`src/rtl/fetch_stage_if.sv`:
```
// Fetch-stage bundle: pipeline control and load port in, PC and IF/ID register out.
// The master side drives control and load signals; the slave side is the fetch stage.
interface fetch_stage_if #(
    parameter int ADDR_W     = 32,
    parameter int DATA_W     = 32,
    parameter int IMEM_DEPTH = 64
);
    localparam int IDX_W = $clog2(IMEM_DEPTH);

    logic              stall_F;
    logic              flush_D;
    logic              pc_src_E;
    logic [ADDR_W-1:0] pc_target_E;
    logic              imem_we;
    logic [IDX_W-1:0]  imem_waddr;
    logic [DATA_W-1:0] imem_wdata;
    logic [ADDR_W-1:0] PC_F;
    logic [DATA_W-1:0] Instr_D;
    logic [ADDR_W-1:0] PC_D;
    logic [ADDR_W-1:0] PC_plus4_D;
    logic              valid_D;

    modport master (
        output stall_F, flush_D, pc_src_E, pc_target_E,
        output imem_we, imem_waddr, imem_wdata,
        input  PC_F, Instr_D, PC_D, PC_plus4_D, valid_D
    );

    modport slave (
        input  stall_F, flush_D, pc_src_E, pc_target_E,
        input  imem_we, imem_waddr, imem_wdata,
        output PC_F, Instr_D, PC_D, PC_plus4_D, valid_D
    );
endinterface

```
`src/rtl/fetch_stage.sv`:
```
// Instruction fetch: PC register, word-addressed imem (combinational read), IF/ID register.
// One-cycle fetch-to-decode latency; stall holds PC and IF/ID, redirect beats stall, flush beats stall.
module fetch_stage #(
    parameter int              ADDR_W     = 32,
    parameter int              DATA_W     = 32,
    parameter int              IMEM_DEPTH = 64,
    parameter logic [ADDR_W-1:0] RESET_PC  = '0,
    parameter logic [DATA_W-1:0] NOP_INSTR = '0
) (
    input  logic          clk,
    input  logic          rst,
    fetch_stage_if.slave  bus
);
    localparam int IDX_W = $clog2(IMEM_DEPTH);

    logic [DATA_W-1:0] r_imem [IMEM_DEPTH];
    logic [ADDR_W-1:0] r_pc;
    logic [DATA_W-1:0] r_instr_d;
    logic [ADDR_W-1:0] r_pc_d;
    logic [ADDR_W-1:0] r_pc_plus4_d;
    logic              r_valid_d;

    logic [IDX_W-1:0]  w_idx;
    logic [DATA_W-1:0] w_instr_f;
    logic [ADDR_W-1:0] w_pc_plus4;
    logic [ADDR_W-1:0] w_pc_next;

    // Byte offset is dropped and the word index wraps modulo the memory depth.
    assign w_idx      = IDX_W'(r_pc >> 2);
    assign w_instr_f  = r_imem[w_idx];
    assign w_pc_plus4 = r_pc + ADDR_W'(4);

    always_comb begin
        w_pc_next = r_pc;
        if (bus.pc_src_E) begin
            w_pc_next = bus.pc_target_E & ~ADDR_W'(3);
        end else if (!bus.stall_F) begin
            w_pc_next = w_pc_plus4;
        end
    end

    // Load port is outside reset so memory can be preloaded while reset is held.
    always_ff @(posedge clk) begin
        if (bus.imem_we) begin
            r_imem[bus.imem_waddr] <= bus.imem_wdata;
        end
    end

    always_ff @(posedge clk or negedge rst) begin
        if (!rst) begin
            r_pc <= RESET_PC;
        end else begin
            r_pc <= w_pc_next;
        end
    end

    always_ff @(posedge clk or negedge rst) begin
        if (!rst) begin
            r_instr_d    <= NOP_INSTR;
            r_pc_d       <= '0;
            r_pc_plus4_d <= '0;
            r_valid_d    <= 1'b0;
        end else if (bus.flush_D) begin
            r_instr_d    <= NOP_INSTR;
            r_pc_d       <= '0;
            r_pc_plus4_d <= '0;
            r_valid_d    <= 1'b0;
        end else if (!bus.stall_F) begin
            r_instr_d    <= w_instr_f;
            r_pc_d       <= r_pc;
            r_pc_plus4_d <= w_pc_plus4;
            r_valid_d    <= 1'b1;
        end
    end

    assign bus.PC_F       = r_pc;
    assign bus.Instr_D    = r_instr_d;
    assign bus.PC_D       = r_pc_d;
    assign bus.PC_plus4_D = r_pc_plus4_d;
    assign bus.valid_D    = r_valid_d;
endmodule

```
`src/flat_wrapper.sv`:
```
// flat-port wrapper written by rule: the top's interface ports become plain ports
module fetch_stage_flat 
#(
    parameter int              ADDR_W     = 32,
    parameter int              DATA_W     = 32,
    parameter int              IMEM_DEPTH = 64,
    parameter logic [ADDR_W-1:0] RESET_PC  = '0,
    parameter logic [DATA_W-1:0] NOP_INSTR = '0
)
  (clk, rst, bus_stall_F, bus_flush_D, bus_pc_src_E, bus_pc_target_E, bus_imem_we, bus_imem_waddr, bus_imem_wdata, bus_PC_F, bus_Instr_D, bus_PC_D, bus_PC_plus4_D, bus_valid_D);
  fetch_stage_if #(.ADDR_W(ADDR_W), .DATA_W(DATA_W), .IMEM_DEPTH(IMEM_DEPTH)) bus_i ();
  input  logic clk;
  input  logic rst;
  input wire logic [$bits(bus_i.stall_F)-1:0] bus_stall_F;
  input wire logic [$bits(bus_i.flush_D)-1:0] bus_flush_D;
  input wire logic [$bits(bus_i.pc_src_E)-1:0] bus_pc_src_E;
  input wire logic [$bits(bus_i.pc_target_E)-1:0] bus_pc_target_E;
  input wire logic [$bits(bus_i.imem_we)-1:0] bus_imem_we;
  input wire logic [$bits(bus_i.imem_waddr)-1:0] bus_imem_waddr;
  input wire logic [$bits(bus_i.imem_wdata)-1:0] bus_imem_wdata;
  output wire logic [$bits(bus_i.PC_F)-1:0] bus_PC_F;
  output wire logic [$bits(bus_i.Instr_D)-1:0] bus_Instr_D;
  output wire logic [$bits(bus_i.PC_D)-1:0] bus_PC_D;
  output wire logic [$bits(bus_i.PC_plus4_D)-1:0] bus_PC_plus4_D;
  output wire logic [$bits(bus_i.valid_D)-1:0] bus_valid_D;
  assign bus_i.stall_F = bus_stall_F;
  assign bus_i.flush_D = bus_flush_D;
  assign bus_i.pc_src_E = bus_pc_src_E;
  assign bus_i.pc_target_E = bus_pc_target_E;
  assign bus_i.imem_we = bus_imem_we;
  assign bus_i.imem_waddr = bus_imem_waddr;
  assign bus_i.imem_wdata = bus_imem_wdata;
  assign bus_PC_F = bus_i.PC_F;
  assign bus_Instr_D = bus_i.Instr_D;
  assign bus_PC_D = bus_i.PC_D;
  assign bus_PC_plus4_D = bus_i.PC_plus4_D;
  assign bus_valid_D = bus_i.valid_D;
  fetch_stage #(.ADDR_W(ADDR_W), .DATA_W(DATA_W), .IMEM_DEPTH(IMEM_DEPTH), .RESET_PC(RESET_PC), .NOP_INSTR(NOP_INSTR)) u_core (.clk(clk), .rst(rst), .bus(bus_i));
endmodule
```
`config.mk`:
```
export PLATFORM = asap7
export DESIGN_NAME = fetch_stage_flat
export DESIGN_NICKNAME = d
export VERILOG_FILES = /design/src/rtl/fetch_stage_if.sv /design/src/rtl/fetch_stage.sv /design/src/flat_wrapper.sv
export SDC_FILE = /design/constraint.sdc
export NUM_CORES = 2
export LEC_CHECK = 0
export BUFFER_PORTS_ARGS = -buffer_cell BUFx4_ASAP7_75t_R
export CAP_MARGIN = 20
export CELL_PAD_IN_SITES_DETAIL_PLACEMENT = 0
export CELL_PAD_IN_SITES_GLOBAL_PLACEMENT = 1
export CORE_MARGIN = 3
export CORE_UTILIZATION = 40
export CORNER = TC
export CTS_CLUSTER_SIZE = 8
export DETAILED_ROUTE_END_ITERATION = 6
export HOLD_SLACK_MARGIN = 12.0
export PLACE_DENSITY = 0.72
export SYNTH_ARGS = -nofsm -noshare
export SYNTH_HDL_FRONTEND = slang
export SYNTH_SLANG_ARGS = --single-unit
```
`constraint.sdc`:
```
# times in ps, capacitances in fF
create_clock -name clk -period 350 [get_ports clk]
set_input_delay 70 -clock clk [delete_from_list [all_inputs] [get_ports clk]]
set_output_delay 70 -clock clk [all_outputs]
set_load 0.5 [all_outputs]
```
==> metrics.cfg <==
[die]
io_pins = 205
fp.dieW_um = 65.7
die_height_um = 65.7
core_mm2 = 0.00354
initial_utilization_pct = 40.2
design.die.area_mm2 = 0.00432
rows = 220

[sta]
finalCriticalPeriod_ps = 409
maximum_frequency_from_static_timing_analysis_ghz = 2.44
grt_setup_unrepaired = true
finalHoldWorstSlack_ps = 39.1
worst-slew-pin-transition_ps = 273
hold_viol = 0
setup_viol = 71
final.setup.tns_ps = -2313
worst_slack_ps = -59.1
maxSlewHeadroom_pct = 14.8
fin_skew_ps = 12.0
post-route-period-util_pct = 117
drv_slew = 0

[pwr]
combinationalPowerShare_pct = 20.7
power.clock.fraction_pct = 42.3
power_density_mw_per_mm2 = 17400
cell_internal_pwr_w = 0.0219
power_frac_seq_pct = 36.9
power_switching_share_pct = 24.2
vdd_ir_max_v = 0.00980
total_leakage_power_nw = 1530
power.switching_w = 0.00702

[status]
run_status = finished with violations
violations = setup timing

[cts]
cts_max_level = 5
ctsLongestPathBuffers = 4
worst_skew_pair.late_latency_ps = 132
clockRootBuffer = BUFx16f_ASAP7_75t_R
cts_made_buffers = 309
tritoncts = built
clkSlewWorstSetupHoldPaths_ps = 11
cts_num_sinks = 2172

[synth]
ys_ff_latch = 2172
post_synth_instance_area_mm2 = 0.00143
ys_dominant_reg_cell = DFFHQNx1_ASAP7_75t_R
synth_area_per_cell_um2 = 0.130
warning_count_from_the_yosys_run = 1
async_flop_share_pct = 5.71
part_of_the_yosys_area_used_for_sequential_elements_pct = 45.2
synthDistinctLibCells = 39
syn_inst = 11000

[worst_setup_path]
worstPathArrival_ps = 511
worstPathMaxFanout = 19
required_worst_endpoint_ps = 452
critPathKind = reg2reg
startpoint_type = flop
rrSetupSlack_ps = -59
worst_setup_path_end_kind = flop

[detailed_routing]
detail_route.iter0.violations = 2514
drc_errors = 0
viasPerCell = 8.35
route.vias.total = 102000
detail_route.first_pass.iterations = 4
finalWirelength_um = 40600
detail-route-antenna-nets = 0
route.detailed.wl_per_inst_um = 3.32

[finish]
area_growth_synth_to_finish_pct = 16.8
area_of_all_placed_cells_without_fillers_mm2 = 0.00166
fraction_of_layout_instances_using_a_drive_strength_above_1_pct = 26.1
num_antenna_cells = 0
multiInputGateArea_um2 = 687
final_nets = 11600
regArea_um2 = 644
post_layout_nonfiller_instances = 12200
fillCellCount = 16000

[placed_design]
numPortBuffers = 200
dpl.hpwl_um = 26000
place_inst = 11600
gp_congestion = 0.590
post_place_cell_area_mm2 = 0.00147
pre_cts_slack_ps = -53.6

[global_routing]
groute.usage.overall_pct = 10.7
grt_max_degree = 65
vias_in_the_first_global_route = 88500
grt_first_pass_wirelength_um = 57000
globalRoute.totalOverflow = 0

[flow_run]
max-cap-violations = 0

[min_path]
holdCritPathClass = in2reg

[power by group through the flow]
stage          clock network [W]  registers, W  logic (W)
2_1_floorplan                  0        0.0107    0.00477
3_3_place_gp                   0        0.0108    0.00557
3_5_place_dp                   0        0.0108    0.00561
4_1_cts                   0.0123        0.0107    0.00590
5_1_grt                   0.0126        0.0108    0.00625
6_report                  0.0123        0.0107    0.00601
[Yosys cell counts (2+ instances only)]
master	count	area [um2]
AO32x1_ASAP7_75t_R	45	5.25
OR4x1_ASAP7_75t_R	15	1.53
BUFx2_ASAP7_75t_R	1084	79.0
OR3x1_ASAP7_75t_R	29	2.54
AOI211x1_ASAP7_75t_R	2	0.350
AND3x1_ASAP7_75t_R	212	18.5
OA21x2_ASAP7_75t_R	10	1.02
XNOR2x2_ASAP7_75t_R	18	2.89
AOI21x1_ASAP7_75t_R	64	7.46
AND2x2_ASAP7_75t_R	764	66.8
AO21x1_ASAP7_75t_R	2816	246
XOR2x2_ASAP7_75t_R	2	0.321
OA22x2_ASAP7_75t_R	2	0.292
BUFx3_ASAP7_75t_R	11	0.962
DFFHQNx1_ASAP7_75t_R	2048	597
OAI21x1_ASAP7_75t_R	9	1.05
AOI22x1_ASAP7_75t_R	321	46.8
DFFASRHQNx1_ASAP7_75t_R	124	47.0
BUFx6f_ASAP7_75t_R	4	0.583
NOR2x1_ASAP7_75t_R	2082	182
OA211x2_ASAP7_75t_R	351	40.9
OA31x2_ASAP7_75t_R	32	7.00
OA33x2_ASAP7_75t_R	96	14.0
AND4x1_ASAP7_75t_R	14	1.43
NAND2x1_ASAP7_75t_R	309	27.0
OR2x2_ASAP7_75t_R	79	6.91
OAI22x1_ASAP7_75t_R	3	0.437
AO22x1_ASAP7_75t_R	7	0.919
INVx1_ASAP7_75t_R	395	17.3
AO221x1_ASAP7_75t_R	2	0.292
[worst paths after layout]
kind / from / endpoint / cells past startpoint
worst min register to register: u_core.bus.PC_plus4_D[29] / u_core.bus.PC_plus4_D[29] / 1
min in group asynchronous: rst / u_core.bus.Instr_D[2] / 5
worst max register to register: u_core.bus.PC_F[2] / u_core.bus.Instr_D[16] / 11
max in group asynchronous: rst / u_core.bus.PC_plus4_D[26] / 5
worst max-delay path: u_core.bus.PC_F[2] / u_core.bus.Instr_D[16] / 11
worst min-delay path: bus_imem_wdata[23] / u_core.r_imem[1][23] / 3
[layer usage]
metal	up-vias	routed length, um	share of wire (%)	GRT usage, %
M5	12	1190	2.9	2.20
M6	2	2	0.0049	0
M3	6299	19500	48	21.7
M1	37600	-	-	-
M4	691	4610	11	2.75
M7	-	0	0	0
M2	57600	15400	38	25.2
[critical path, stage by stage (launching register included)]
cell                     delay (ps)
DFFASRHQNx1_ASAP7_75t_R          66
BUFx3_ASAP7_75t_R                30
BUFx12f_ASAP7_75t_R              20
BUFx6f_ASAP7_75t_R               20
BUFx12f_ASAP7_75t_R              19
BUFx6f_ASAP7_75t_R               26
OR2x2_ASAP7_75t_R                27
OA211x2_ASAP7_75t_R              37
AOI21x1_ASAP7_75t_R              13
AND3x1_ASAP7_75t_R               33
OA31x2_ASAP7_75t_R               43
AO32x1_ASAP7_75t_R               30
[metrics by stage]
step	util, %	total power (W)
CTS	46.7	0.0289
finish	47.0	0.0290
global route	47.0	0.0296
detailed placement	41.6	0.0164
global placement	41.6	0.0164
floorplan	-	0.0155
[placed cells by master (no fill, tap or decap), types with 308 or more instances in the layout]
master | synthesis | layout
OA211x2_ASAP7_75t_R | 351 | 351
AOI22x1_ASAP7_75t_R | 321 | 321
BUFx6f_ASAP7_75t_R | 4 | 341
NOR2x1_ASAP7_75t_R | 2082 | 2080
NAND2x1_ASAP7_75t_R | 309 | 308
AND2x2_ASAP7_75t_R | 764 | 740
BUFx3_ASAP7_75t_R | 11 | 341
DFFHQNx1_ASAP7_75t_R | 2048 | 2048
AO21x1_ASAP7_75t_R | 2816 | 2791
INVx1_ASAP7_75t_R | 395 | 372
[layout make-up]
class                   instances  area share (%)
tie cells                     126           0.331
clock inverters                19           0.299
inverters                     395            1.07
repair buffers               1227            8.96
flip-flops and latches       2172            38.7
well taps                     662            1.16
multi-input cells            7291            41.2
clock buffers                 350            8.24
[kinds of logic (layout without fill, tap and decap cells)]
kind of cell	count (synthesis)	in the layout	synth area share, %
buffers and inverters	1495	1991	6.87
AO/OA/AOI/OAI	3762	3762	26.1
flip-flops	2172	2172	45.2
AND/OR/NAND/NOR	3507	3508	21.6
XOR/XNOR	21	21	0.237
other	2	126	0.00614
[timing repair]
action | CTS | global route
setup endpoints to repair | 72 | 76
setup buffers | 53 | 26
cloned | 34 | 21
pin swaps | 74 | 68
gates resized for setup | 317 | 109
hold buffers | 188 | 0
hold endpoints to repair | 1123 | 0
[flip-flops by register name, indices dropped and copies added (netlist names)]
register and flops:
u_core.r_imem 2048, u_core.bus.Instr_D 32, u_core.bus.PC_plus4_D 31, u_core.bus.PC_D 30
u_core.bus.PC_F 30, u_core.bus.valid_D 1
Power figures use the tool's default switching activity.
